==> src/rtl/mem_arb_pkg.sv <==
// mem_arb_pkg
//   Shared types and constants for the unified-memory port arbiter.
//   - arb_state_t : arbiter FSM states
//   - BE_WORD/BE_LO/BE_HI : byte-enable patterns for the 16-bit memory
//   - extend_byte : zero/sign extension of a loaded byte to a full word
package mem_arb_pkg;

  typedef enum logic [2:0] {
    ST_IDLE   = 3'd0,
    ST_FETCH  = 3'd1,
    ST_DATA   = 3'd2,
    ST_RESP_F = 3'd3,
    ST_RESP_D = 3'd4,
    ST_HALTED = 3'd5
  } arb_state_t;

  localparam logic [1:0] BE_WORD = 2'b11;
  localparam logic [1:0] BE_LO   = 2'b01;
  localparam logic [1:0] BE_HI   = 2'b10;

  // Widen a byte to a word; sign=1 replicates bit 7, sign=0 fills with zeros.
  function automatic logic [15:0] extend_byte(input logic [7:0] b, input logic sign);
    logic [7:0] fill;
    fill = sign ? {8{b[7]}} : 8'h00;
    extend_byte = {fill, b};
  endfunction

endpackage

==> src/rtl/mem_lane_align.sv <==
// mem_lane_align
//   Purely combinational byte-lane logic for the data-memory path.
//   Ports:
//     word_en    in   1 : 1 = word access, 0 = byte access
//     ld_en      in   1 : byte load sign-extend (1) or zero-extend (0)
//     addr_lsb   in   1 : bit 0 of the data byte address
//     store_data in  16 : store data from the pipeline
//     load_word  in  16 : raw word returned by the memory
//     be         out  2 : byte enables for the memory request
//     lane_wdata out 16 : store data steered onto the active lane(s)
//     lane_rdata out 16 : load result after lane select and extension
//     misaligned out  1 : word access to an odd address
module mem_lane_align
  import mem_arb_pkg::*;
(
  input  logic        word_en,
  input  logic        ld_en,
  input  logic        addr_lsb,
  input  logic [15:0] store_data,
  input  logic [15:0] load_word,
  output logic [1:0]  be,
  output logic [15:0] lane_wdata,
  output logic [15:0] lane_rdata,
  output logic        misaligned
);

  // Lane steering for stores and lane select/extension for loads.
  always_comb begin
    be         = BE_WORD;
    lane_wdata = store_data;
    lane_rdata = load_word;
    misaligned = 1'b0;
    if (word_en) begin
      be         = BE_WORD;
      lane_wdata = store_data;
      lane_rdata = load_word;
      misaligned = addr_lsb;
    end else begin
      be = addr_lsb ? BE_HI : BE_LO;
      // Byte stores drive the byte on both lanes; the enables pick the one written.
      lane_wdata = {store_data[7:0], store_data[7:0]};
      if (addr_lsb) begin
        lane_rdata = extend_byte(load_word[15:8], ld_en);
      end else begin
        lane_rdata = extend_byte(load_word[7:0], ld_en);
      end
      misaligned = 1'b0;
    end
  end

endmodule

==> src/rtl/mem_port_arbiter.sv <==
// mem_port_arbiter
//   Shares one single-port 16-bit memory between instruction fetch and the
//   data-memory stage. Data accesses win over fetches, every access uses a
//   registered req/ack handshake, and the stall outputs freeze the pipeline
//   while an access is outstanding. After halt no further fetches are issued.
//   Ports:
//     clk, rst                     : clock, synchronous active-high reset
//     if_req/if_addr               : fetch request and word address
//     if_rdata/if_valid/if_stall   : fetch result, completion pulse, stall
//     mem_read/mem_write/word_en/ld_en/d_addr/d_wdata : data request (EX/MEM)
//     halt                         : halt instruction in MEM stage
//     d_rdata/d_valid/d_stall      : data result, completion pulse, stall
//     align_err                    : pulse on word access to odd address
//     mem_req/mem_we/mem_be/mem_addr/mem_wdata : registered memory request
//     mem_rdata/mem_ack            : memory read data and completion
//     halted                       : arbiter is halted
module mem_port_arbiter
  import mem_arb_pkg::*;
#(
  parameter int ADDR_W = 16,
  parameter int DATA_W = 16
) (
  input  logic              clk,
  input  logic              rst,
  input  logic              if_req,
  input  logic [ADDR_W-1:0] if_addr,
  output logic [DATA_W-1:0] if_rdata,
  output logic              if_valid,
  output logic              if_stall,
  input  logic              mem_read,
  input  logic              mem_write,
  input  logic              word_en,
  input  logic              ld_en,
  input  logic              halt,
  input  logic [ADDR_W-1:0] d_addr,
  input  logic [DATA_W-1:0] d_wdata,
  output logic [DATA_W-1:0] d_rdata,
  output logic              d_valid,
  output logic              d_stall,
  output logic              align_err,
  output logic              mem_req,
  output logic              mem_we,
  output logic [1:0]        mem_be,
  output logic [ADDR_W-1:0] mem_addr,
  output logic [DATA_W-1:0] mem_wdata,
  input  logic [DATA_W-1:0] mem_rdata,
  input  logic              mem_ack,
  output logic              halted
);

  arb_state_t state;
  arb_state_t next_state;

  logic              dreq;
  logic              grant_fetch;
  logic              grant_data;
  logic              take_misalign;
  logic              fetch_done;
  logic              data_done;
  logic [1:0]        lane_be;
  logic [DATA_W-1:0] lane_wdata;
  logic [DATA_W-1:0] lane_rdata;
  logic              misaligned;

  assign dreq       = mem_read | mem_write;
  assign fetch_done = (state == ST_FETCH) & mem_ack;
  assign data_done  = (state == ST_DATA) & mem_ack;

  assign if_stall = if_req & ~if_valid;
  assign d_stall  = dreq & ~d_valid;

  mem_lane_align u_lane (
    .word_en    (word_en),
    .ld_en      (ld_en),
    .addr_lsb   (d_addr[0]),
    .store_data (d_wdata),
    .load_word  (mem_rdata),
    .be         (lane_be),
    .lane_wdata (lane_wdata),
    .lane_rdata (lane_rdata),
    .misaligned (misaligned)
  );

  // State register.
  always_ff @(posedge clk) begin
    if (rst) begin
      state <= ST_IDLE;
    end else begin
      state <= next_state;
    end
  end

  // Next-state and grant decode. A misaligned word access skips the memory
  // entirely and goes straight to the data response.
  always_comb begin
    next_state    = state;
    grant_fetch   = 1'b0;
    grant_data    = 1'b0;
    take_misalign = 1'b0;
    case (state)
      ST_IDLE: begin
        if (dreq) begin
          if (misaligned) begin
            next_state    = ST_RESP_D;
            take_misalign = 1'b1;
          end else begin
            next_state = ST_DATA;
            grant_data = 1'b1;
          end
        end else if (halt) begin
          next_state = ST_HALTED;
        end else if (if_req) begin
          next_state  = ST_FETCH;
          grant_fetch = 1'b1;
        end else begin
          next_state = ST_IDLE;
        end
      end
      ST_FETCH: begin
        if (mem_ack) begin
          next_state = ST_RESP_F;
        end else begin
          next_state = ST_FETCH;
        end
      end
      ST_DATA: begin
        if (mem_ack) begin
          next_state = ST_RESP_D;
        end else begin
          next_state = ST_DATA;
        end
      end
      ST_RESP_F: begin
        // The fetch just completed, so only data can be granted here.
        if (dreq) begin
          if (misaligned) begin
            next_state    = ST_RESP_D;
            take_misalign = 1'b1;
          end else begin
            next_state = ST_DATA;
            grant_data = 1'b1;
          end
        end else if (halt) begin
          next_state = ST_HALTED;
        end else begin
          next_state = ST_IDLE;
        end
      end
      ST_RESP_D: begin
        // EX/MEM still holds the finished request, so data is not re-granted.
        if (halt) begin
          next_state = ST_HALTED;
        end else if (if_req) begin
          next_state  = ST_FETCH;
          grant_fetch = 1'b1;
        end else begin
          next_state = ST_IDLE;
        end
      end
      ST_HALTED: begin
        next_state = ST_HALTED;
      end
      default: begin
        next_state = ST_IDLE;
      end
    endcase
  end

  // Memory request registers: loaded on grant, held until ack, then released.
  always_ff @(posedge clk) begin
    if (rst) begin
      mem_req   <= 1'b0;
      mem_we    <= 1'b0;
      mem_be    <= 2'b00;
      mem_addr  <= {ADDR_W{1'b0}};
      mem_wdata <= {DATA_W{1'b0}};
    end else if (grant_fetch) begin
      mem_req   <= 1'b1;
      mem_we    <= 1'b0;
      mem_be    <= BE_WORD;
      mem_addr  <= if_addr;
      mem_wdata <= {DATA_W{1'b0}};
    end else if (grant_data) begin
      mem_req   <= 1'b1;
      mem_we    <= mem_write;
      mem_be    <= lane_be;
      mem_addr  <= d_addr;
      mem_wdata <= lane_wdata;
    end else if (fetch_done | data_done) begin
      mem_req <= 1'b0;
      mem_we  <= 1'b0;
    end
  end

  // Response registers and one-cycle completion pulses.
  always_ff @(posedge clk) begin
    if (rst) begin
      if_rdata  <= {DATA_W{1'b0}};
      if_valid  <= 1'b0;
      d_rdata   <= {DATA_W{1'b0}};
      d_valid   <= 1'b0;
      align_err <= 1'b0;
      halted    <= 1'b0;
    end else begin
      if_valid  <= fetch_done;
      d_valid   <= data_done | take_misalign;
      align_err <= take_misalign;
      halted    <= (next_state == ST_HALTED);
      if (fetch_done) begin
        if_rdata <= mem_rdata;
      end
      if (data_done) begin
        d_rdata <= lane_rdata;
      end else if (take_misalign) begin
        d_rdata <= {DATA_W{1'b0}};
      end
    end
  end

endmodule

==> config.mk <==
export PLATFORM = asap7
export DESIGN_NAME = mem_port_arbiter
export DESIGN_NICKNAME = d
export VERILOG_FILES = /design/src/rtl/mem_arb_pkg.sv /design/src/rtl/mem_lane_align.sv /design/src/rtl/mem_port_arbiter.sv
export SDC_FILE = /design/constraint.sdc
export NUM_CORES = 1
export LEC_CHECK = 0
export BUFFER_PORTS_ARGS = -buffer_cell BUFx2_ASAP7_75t_R
export CAP_MARGIN = 0
export CORE_AREA = 1 1 11.1 11.3
export CORNER = TC
export DETAILED_ROUTE_END_ITERATION = 10
export DIE_AREA = 0 0 12.1 12.3
export HOLD_SLACK_MARGIN = 2.0
export PLACE_DENSITY = 0.78
export SYNTH_ARGS = -nofsm -noshare
export SYNTH_HDL_FRONTEND = slang
export SYNTH_SLANG_ARGS = --single-unit
==> constraint.sdc <==
# times in ps, capacitances in fF
create_clock -name clk -period 280 [get_ports clk]
set_clock_uncertainty 10 [all_clocks]
set_input_delay 14 -clock clk [delete_from_list [all_inputs] [get_ports clk]]
set_output_delay 14 -clock clk [all_outputs]
set_load 0.5 [all_outputs]
**After elaboration in Yosys (flattened, before gate mapping)**

Cells that the tools add are included.

- Register bits: 75
- Logic and storage cells: 71
- Bits of input ports: 73

- Bitwise gates (word level): 9
- Reductions and logical operators: 7
- Eq/ne operators: 6
- Muxes and demuxes: 37

Operator list:

| cell | count |
|---|---|
| $mux W16 | 7 |
| $mux W3 | 6 |
| $pmux W3 S6 | 1 |
| $mux W8 | 2 |
| $mux W1 | 15 |
| $mux W2 | 5 |
| $eq A3 B3 Y1 const B | 3 |
| $eq A3 B2 Y1 const B | 2 |
| $reduce_bool A2 Y1 | 3 |
| $and A1 B1 Y1 | 4 |
| $reduce_or A2 Y1 | 2 |
| $eq A3 B1 Y1 const B | 1 |
| $logic_not A3 Y1 | 1 |
| $or A1 B1 Y1 | 3 |
| $reduce_bool A3 Y1 | 1 |
| $not A1 Y1 | 2 |
| $pmux W1 S2 | 1 |

**Logic depth before layout (Yosys ltp)**

- Depth in word-level cells: 6
- Mapped depth: 7
- Mapped depth without buffers: 4

**Cells and area by module**

A second synthesis with hierarchy kept.

- Cell total of the unflattened synthesis: 463
- Area, all modules: 57.781 um^2

Modules (own cells, without submodules):

| module | times used | area each (um^2) | sequential area each (um^2) | cells each |
|---|---|---|---|---|
| mem_port_arbiter | 1 | 51.672 | 21.870 | 402 |
| mem_lane_align | 1 | 6.109 | 0.000 | 61 |

**Worst setup path before layout**

Ideal clock, no wire load.

- Path type: register to register
- Start: register state[0]
- End: register mem_addr[10]
- Path slack: 14.8 ps
- Stages on the path, launching flop included: 7
- Buffers on the path: 2
- Arrival time: 248.4 ps
- Path through: DFFHQNx1 > INVx1 > OR5x1 > BUFx6f > BUFx12f > OA21x2 > OA211x2

- Longest elaborated chain between the ends: 4
- Elaborated cells on any way between the ends: 8

RTL lines:

| element | RTL line | source |
|---|---|---|
| from (decl) | mem_port_arbiter.sv:51 | `arb_state_t state;` |
| from (signal assigned) | mem_port_arbiter.sv:89 | `state <= next_state;` |
| $eq A3 B2 Y1 or $logic_not A3 Y1 (tied branches) | mem_port_arbiter.sv:100 | `case (state)` |
| $reduce_or A2 Y1 (no line) | - |  |
| $mux W1 | - |  |
| $reduce_bool A2 Y1 (no line) | - |  |
| to (signal assigned) | mem_port_arbiter.sv:175 | `mem_addr <= {ADDR_W{1'b0}};` |
| to (signal assigned) | mem_port_arbiter.sv:181 | `mem_addr <= if_addr;` |
| to (signal assigned) | mem_port_arbiter.sv:187 | `mem_addr <= d_addr;` |
| to (decl) | mem_port_arbiter.sv:44 | `output logic [ADDR_W-1:0] mem_addr,` |

Parallel ways exist; a longest one is shown, timed or not.
A chain may end at the register's enable or synchronous reset.

**Worst setup path after layout**

- Start: register state[1]
- End: register mem_addr[10]

The elaborated chain is that of the path after synthesis.

==> summary by stage <==
Worst hold path
The worst hold path belongs to the class in -> reg.

Clocking
The CTS tree is built. The clock transition time at the flip-flop clock pins of the worst setup and hold paths is 36 ps. The number of buffers on the longest clock path is 2.

Counting every sink on the clock net gives 75. The clock tree synthesis step divided the H-tree into 3 levels. At the later pin of the worst-skew pair, clock insertion delay measures 64 ps. The number of buffers added by the clock tree synthesis step is 9. The post-cts gate resize count is 0. The root buffer cell chosen for the clock tree is BUFx2_ASAP7_75t_R.

Power and ir drop
The worst ir drop on vdd is 5120 µV. Dividing total power by cell area gives a power density of 12,900 mW/mm². The reported leakage power is 0.0675 µW. The design draws 948 µW.

Synthesis
The total of warnings raised by yosys is 1. In the synthesized netlist, the number of instances is 404. The leading cell type by number of instances after synthesis is INVx1_ASAP7_75t_R. After synthesis, the cell types taking the most area are DFFHQNx1_ASAP7_75t_R 43%, OA211x2_ASAP7_75t_R 11%, INVx1_ASAP7_75t_R 6.9%.

The average instance in the mapped netlist occupies 0.125 µm². The dominant cell type by area after synthesis is DFFHQNx1_ASAP7_75t_R. The number of nets in the synthesized netlist is 477. Summed over its instances, the top area cell type makes up 43.3% of the synthesized netlist area. The count of cell types in the netlist is 30.

For this run, the leading register cell type out of synthesis is DFFHQNx1_ASAP7_75t_R. Sequential elements use 43.3% of the synthesized area. By count the netlist is led by 80 x INVx1_ASAP7_75t_R, 75 x DFFHQNx1_ASAP7_75t_R, 48 x OA211x2_ASAP7_75t_R. The count of state elements after synthesis is 75. The share of flip-flops with an asynchronous set or reset is 0%. The cell area after technology mapping is 50.5 µm².

Placement
Summing all placed instances gives a cell area of 62.3 µm². The total instance count after detailed placement is 610. Port buffering added 146 buffers. At the end of routability-driven placement, the weighted congestion stood at 0.555. The HPWL after detailed placement is 922 µm.

Critical path
The category of the critical setup timing path is reg -> reg. The top fanout value on the critical path is 18. The category of the worst setup path launch point is a flip-flop. The data required time at the worst endpoint is 323 ps. The critical path capture point type is a flip-flop. At the worst endpoint, the arrival time is 317 ps.

GRT
The number of global-route vias before repair is 4,673. Across every metal layer, demand over resource in global routing totals 11.4%. Entering global routing, the biggest net connects 26 pins. The first global-routing pass estimated 2.21 mm of wire. Global routing finished with a remaining overflow of 0.

STA
Setup repair after global routing left no endpoint under its margin. The accumulated negative setup slack is 0 ps. The tightest hold margin is 7.12 ps. The number of failing hold endpoints at the final stage was 0. The setup violation total in the final timing report is 0. The worst pin sits at a relative slew slack of 69.7%. The number of max-slew violations in the final report is 0. Counting I/O delays and the setup requirement, the final critical path takes 274 ps. The maximum operating frequency is 3650 MHz. The worst path uses 97.9% of the clock period.

For the pin with the worst max-slew slack, the measured transition is 96.9 ps.

Layout
The area growth from synthesis to layout is 45.3%. Of the cells placed in the final design, the portion with a size suffix greater than 1 is 60.8%. The number of antenna diodes in the final layout is 0. The final standard cell count with taps included and fillers excluded is 758. The number of nets in the layout is 752. Once layout is done, the placed cells without fillers occupy 73.4 µm².

Floorplanning
Pin placement for this block handled 147 I/O pins. The area of the die is 149 µm². The initialized floorplan defines 37 standard-cell rows. The height of the die is 12.3 µm. After floorplanning, the core was sized to cover 100 µm².

Once the floorplan was initialized, standard cells occupied 50.4% of the core. In this run the horizontal extent of the chip is 12.1 µm.

Flow run
The number of max-cap violations is 0.

Routing
The total number of vias is 4,936. The number of antenna-violating nets in the routed design is 0. The first routing iteration left 107 violations. The total iterations of the first detailed-routing run is 3. In the routed design, unresolved DRC markers number 0. The detailed-route vias per instance is 6.51. Wires add up to 1.43 mm.

The average detailed-routed wire length per instance is 1.88 µm.

Status
The flow ran to the end, and the final reports show no timing, DRC or antenna violations.
layout make-up:
| cell class | count | area, µm² |
|---|---|---|
| Inverter | 81 | 3.56 |
| Fill cell | 481 | 26.9 |
| Timing Repair Buffer | 294 | 21.9 |
| Tap cell | 74 | 2.16 |
| Clock buffer | 16 | 1.52 |
| Sequential cell | 75 | 21.9 |
| Multi-Input combinational cell | 218 | 22.5 |
sequential cells by signal (all words and copies together), names as in the netlist:
| name | flops |
|---|---|
| mem_req | 1 |
| halted | 1 |
| mem_addr | 16 |
| d_rdata | 16 |
| if_valid | 1 |
| align_err | 1 |
| mem_wdata | 16 |
| state | 3 |
| mem_be | 2 |
| d_valid | 1 |
| if_rdata | 16 |
| mem_we | 1 |
timing repair:
item                                   CTS  global route
setup buffers                            0             2
hold buffers                           117            13
setup endpoints to repair                0            15
endpoints found under the hold margin   75            15
layout by cell type, fill, tap and decap left out, types with 15 or more instances in the layout:
cell	count
OA211x2_ASAP7_75t_R	48
INVx1_ASAP7_75t_R	80
BUFx3_ASAP7_75t_R	15
OR3x1_ASAP7_75t_R	18
AO21x1_ASAP7_75t_R	20
DFFHQNx1_ASAP7_75t_R	75
AND2x2_ASAP7_75t_R	16
AO32x1_ASAP7_75t_R	17
NAND2x1_ASAP7_75t_R	20
OR2x2_ASAP7_75t_R	15
OA21x2_ASAP7_75t_R	23
BUFx2_ASAP7_75t_R	288
worst paths after layout:
check	from	endpoint	slack, ps	cells past startpoint
min reg2reg	mem_be[0]	mem_be[0]	49	1
min	mem_write	mem_we	7	5
max	state[1]	mem_addr[10]	6	6
max reg2reg	state[1]	mem_addr[10]	6	6
where the power goes:
group          internal, µW  switching (µW)
combinational           195             147
sequential              393            19.8
clock                  85.1             109
cells by family after synthesis:
kind of cell              Yosys count  share of synthesized area, %
and+or+nand+nor                    95                          17.2
buffers and inverters             111                          12.3
xor gates and xnor gates            1                         0.346
DFF                                75                          43.3
AOI/OAI and AO/OA                 122                          26.9
critical path, cell delays in order, from the launching register on:
cell and delay, ps:
DFFHQNx1_ASAP7_75t_R 72, BUFx3_ASAP7_75t_R 32, AND5x1_ASAP7_75t_R 39, BUFx3_ASAP7_75t_R 34, OR3x1_ASAP7_75t_R 26, OA211x2_ASAP7_75t_R 26
BUFx2_ASAP7_75t_R 18
metrics by stage:
| stage | setup WS, ps | utilization [%] |
|---|---|---|
| global placement | 27.6 | 62.0 |
| floorplan | 14.8 | - |
| detailed placement | 24.1 | 62.0 |
| CTS | 3.83 | 72.1 |
| finish | 5.93 | 73.2 |
| global route | 1.73 | 73.2 |
metal layers:
layer  up-vias  routed length, µm  global-route usage [%]
M5           0                 85                    5.23
M3         401                683                    22.9
M7           -                  0                       0
M6           0                  0                       0
M4          80                155                    3.59
M1        1919                  -                       -
M2        2536                503                    24.1
Note: power is estimated with default switching activity, not from simulation.
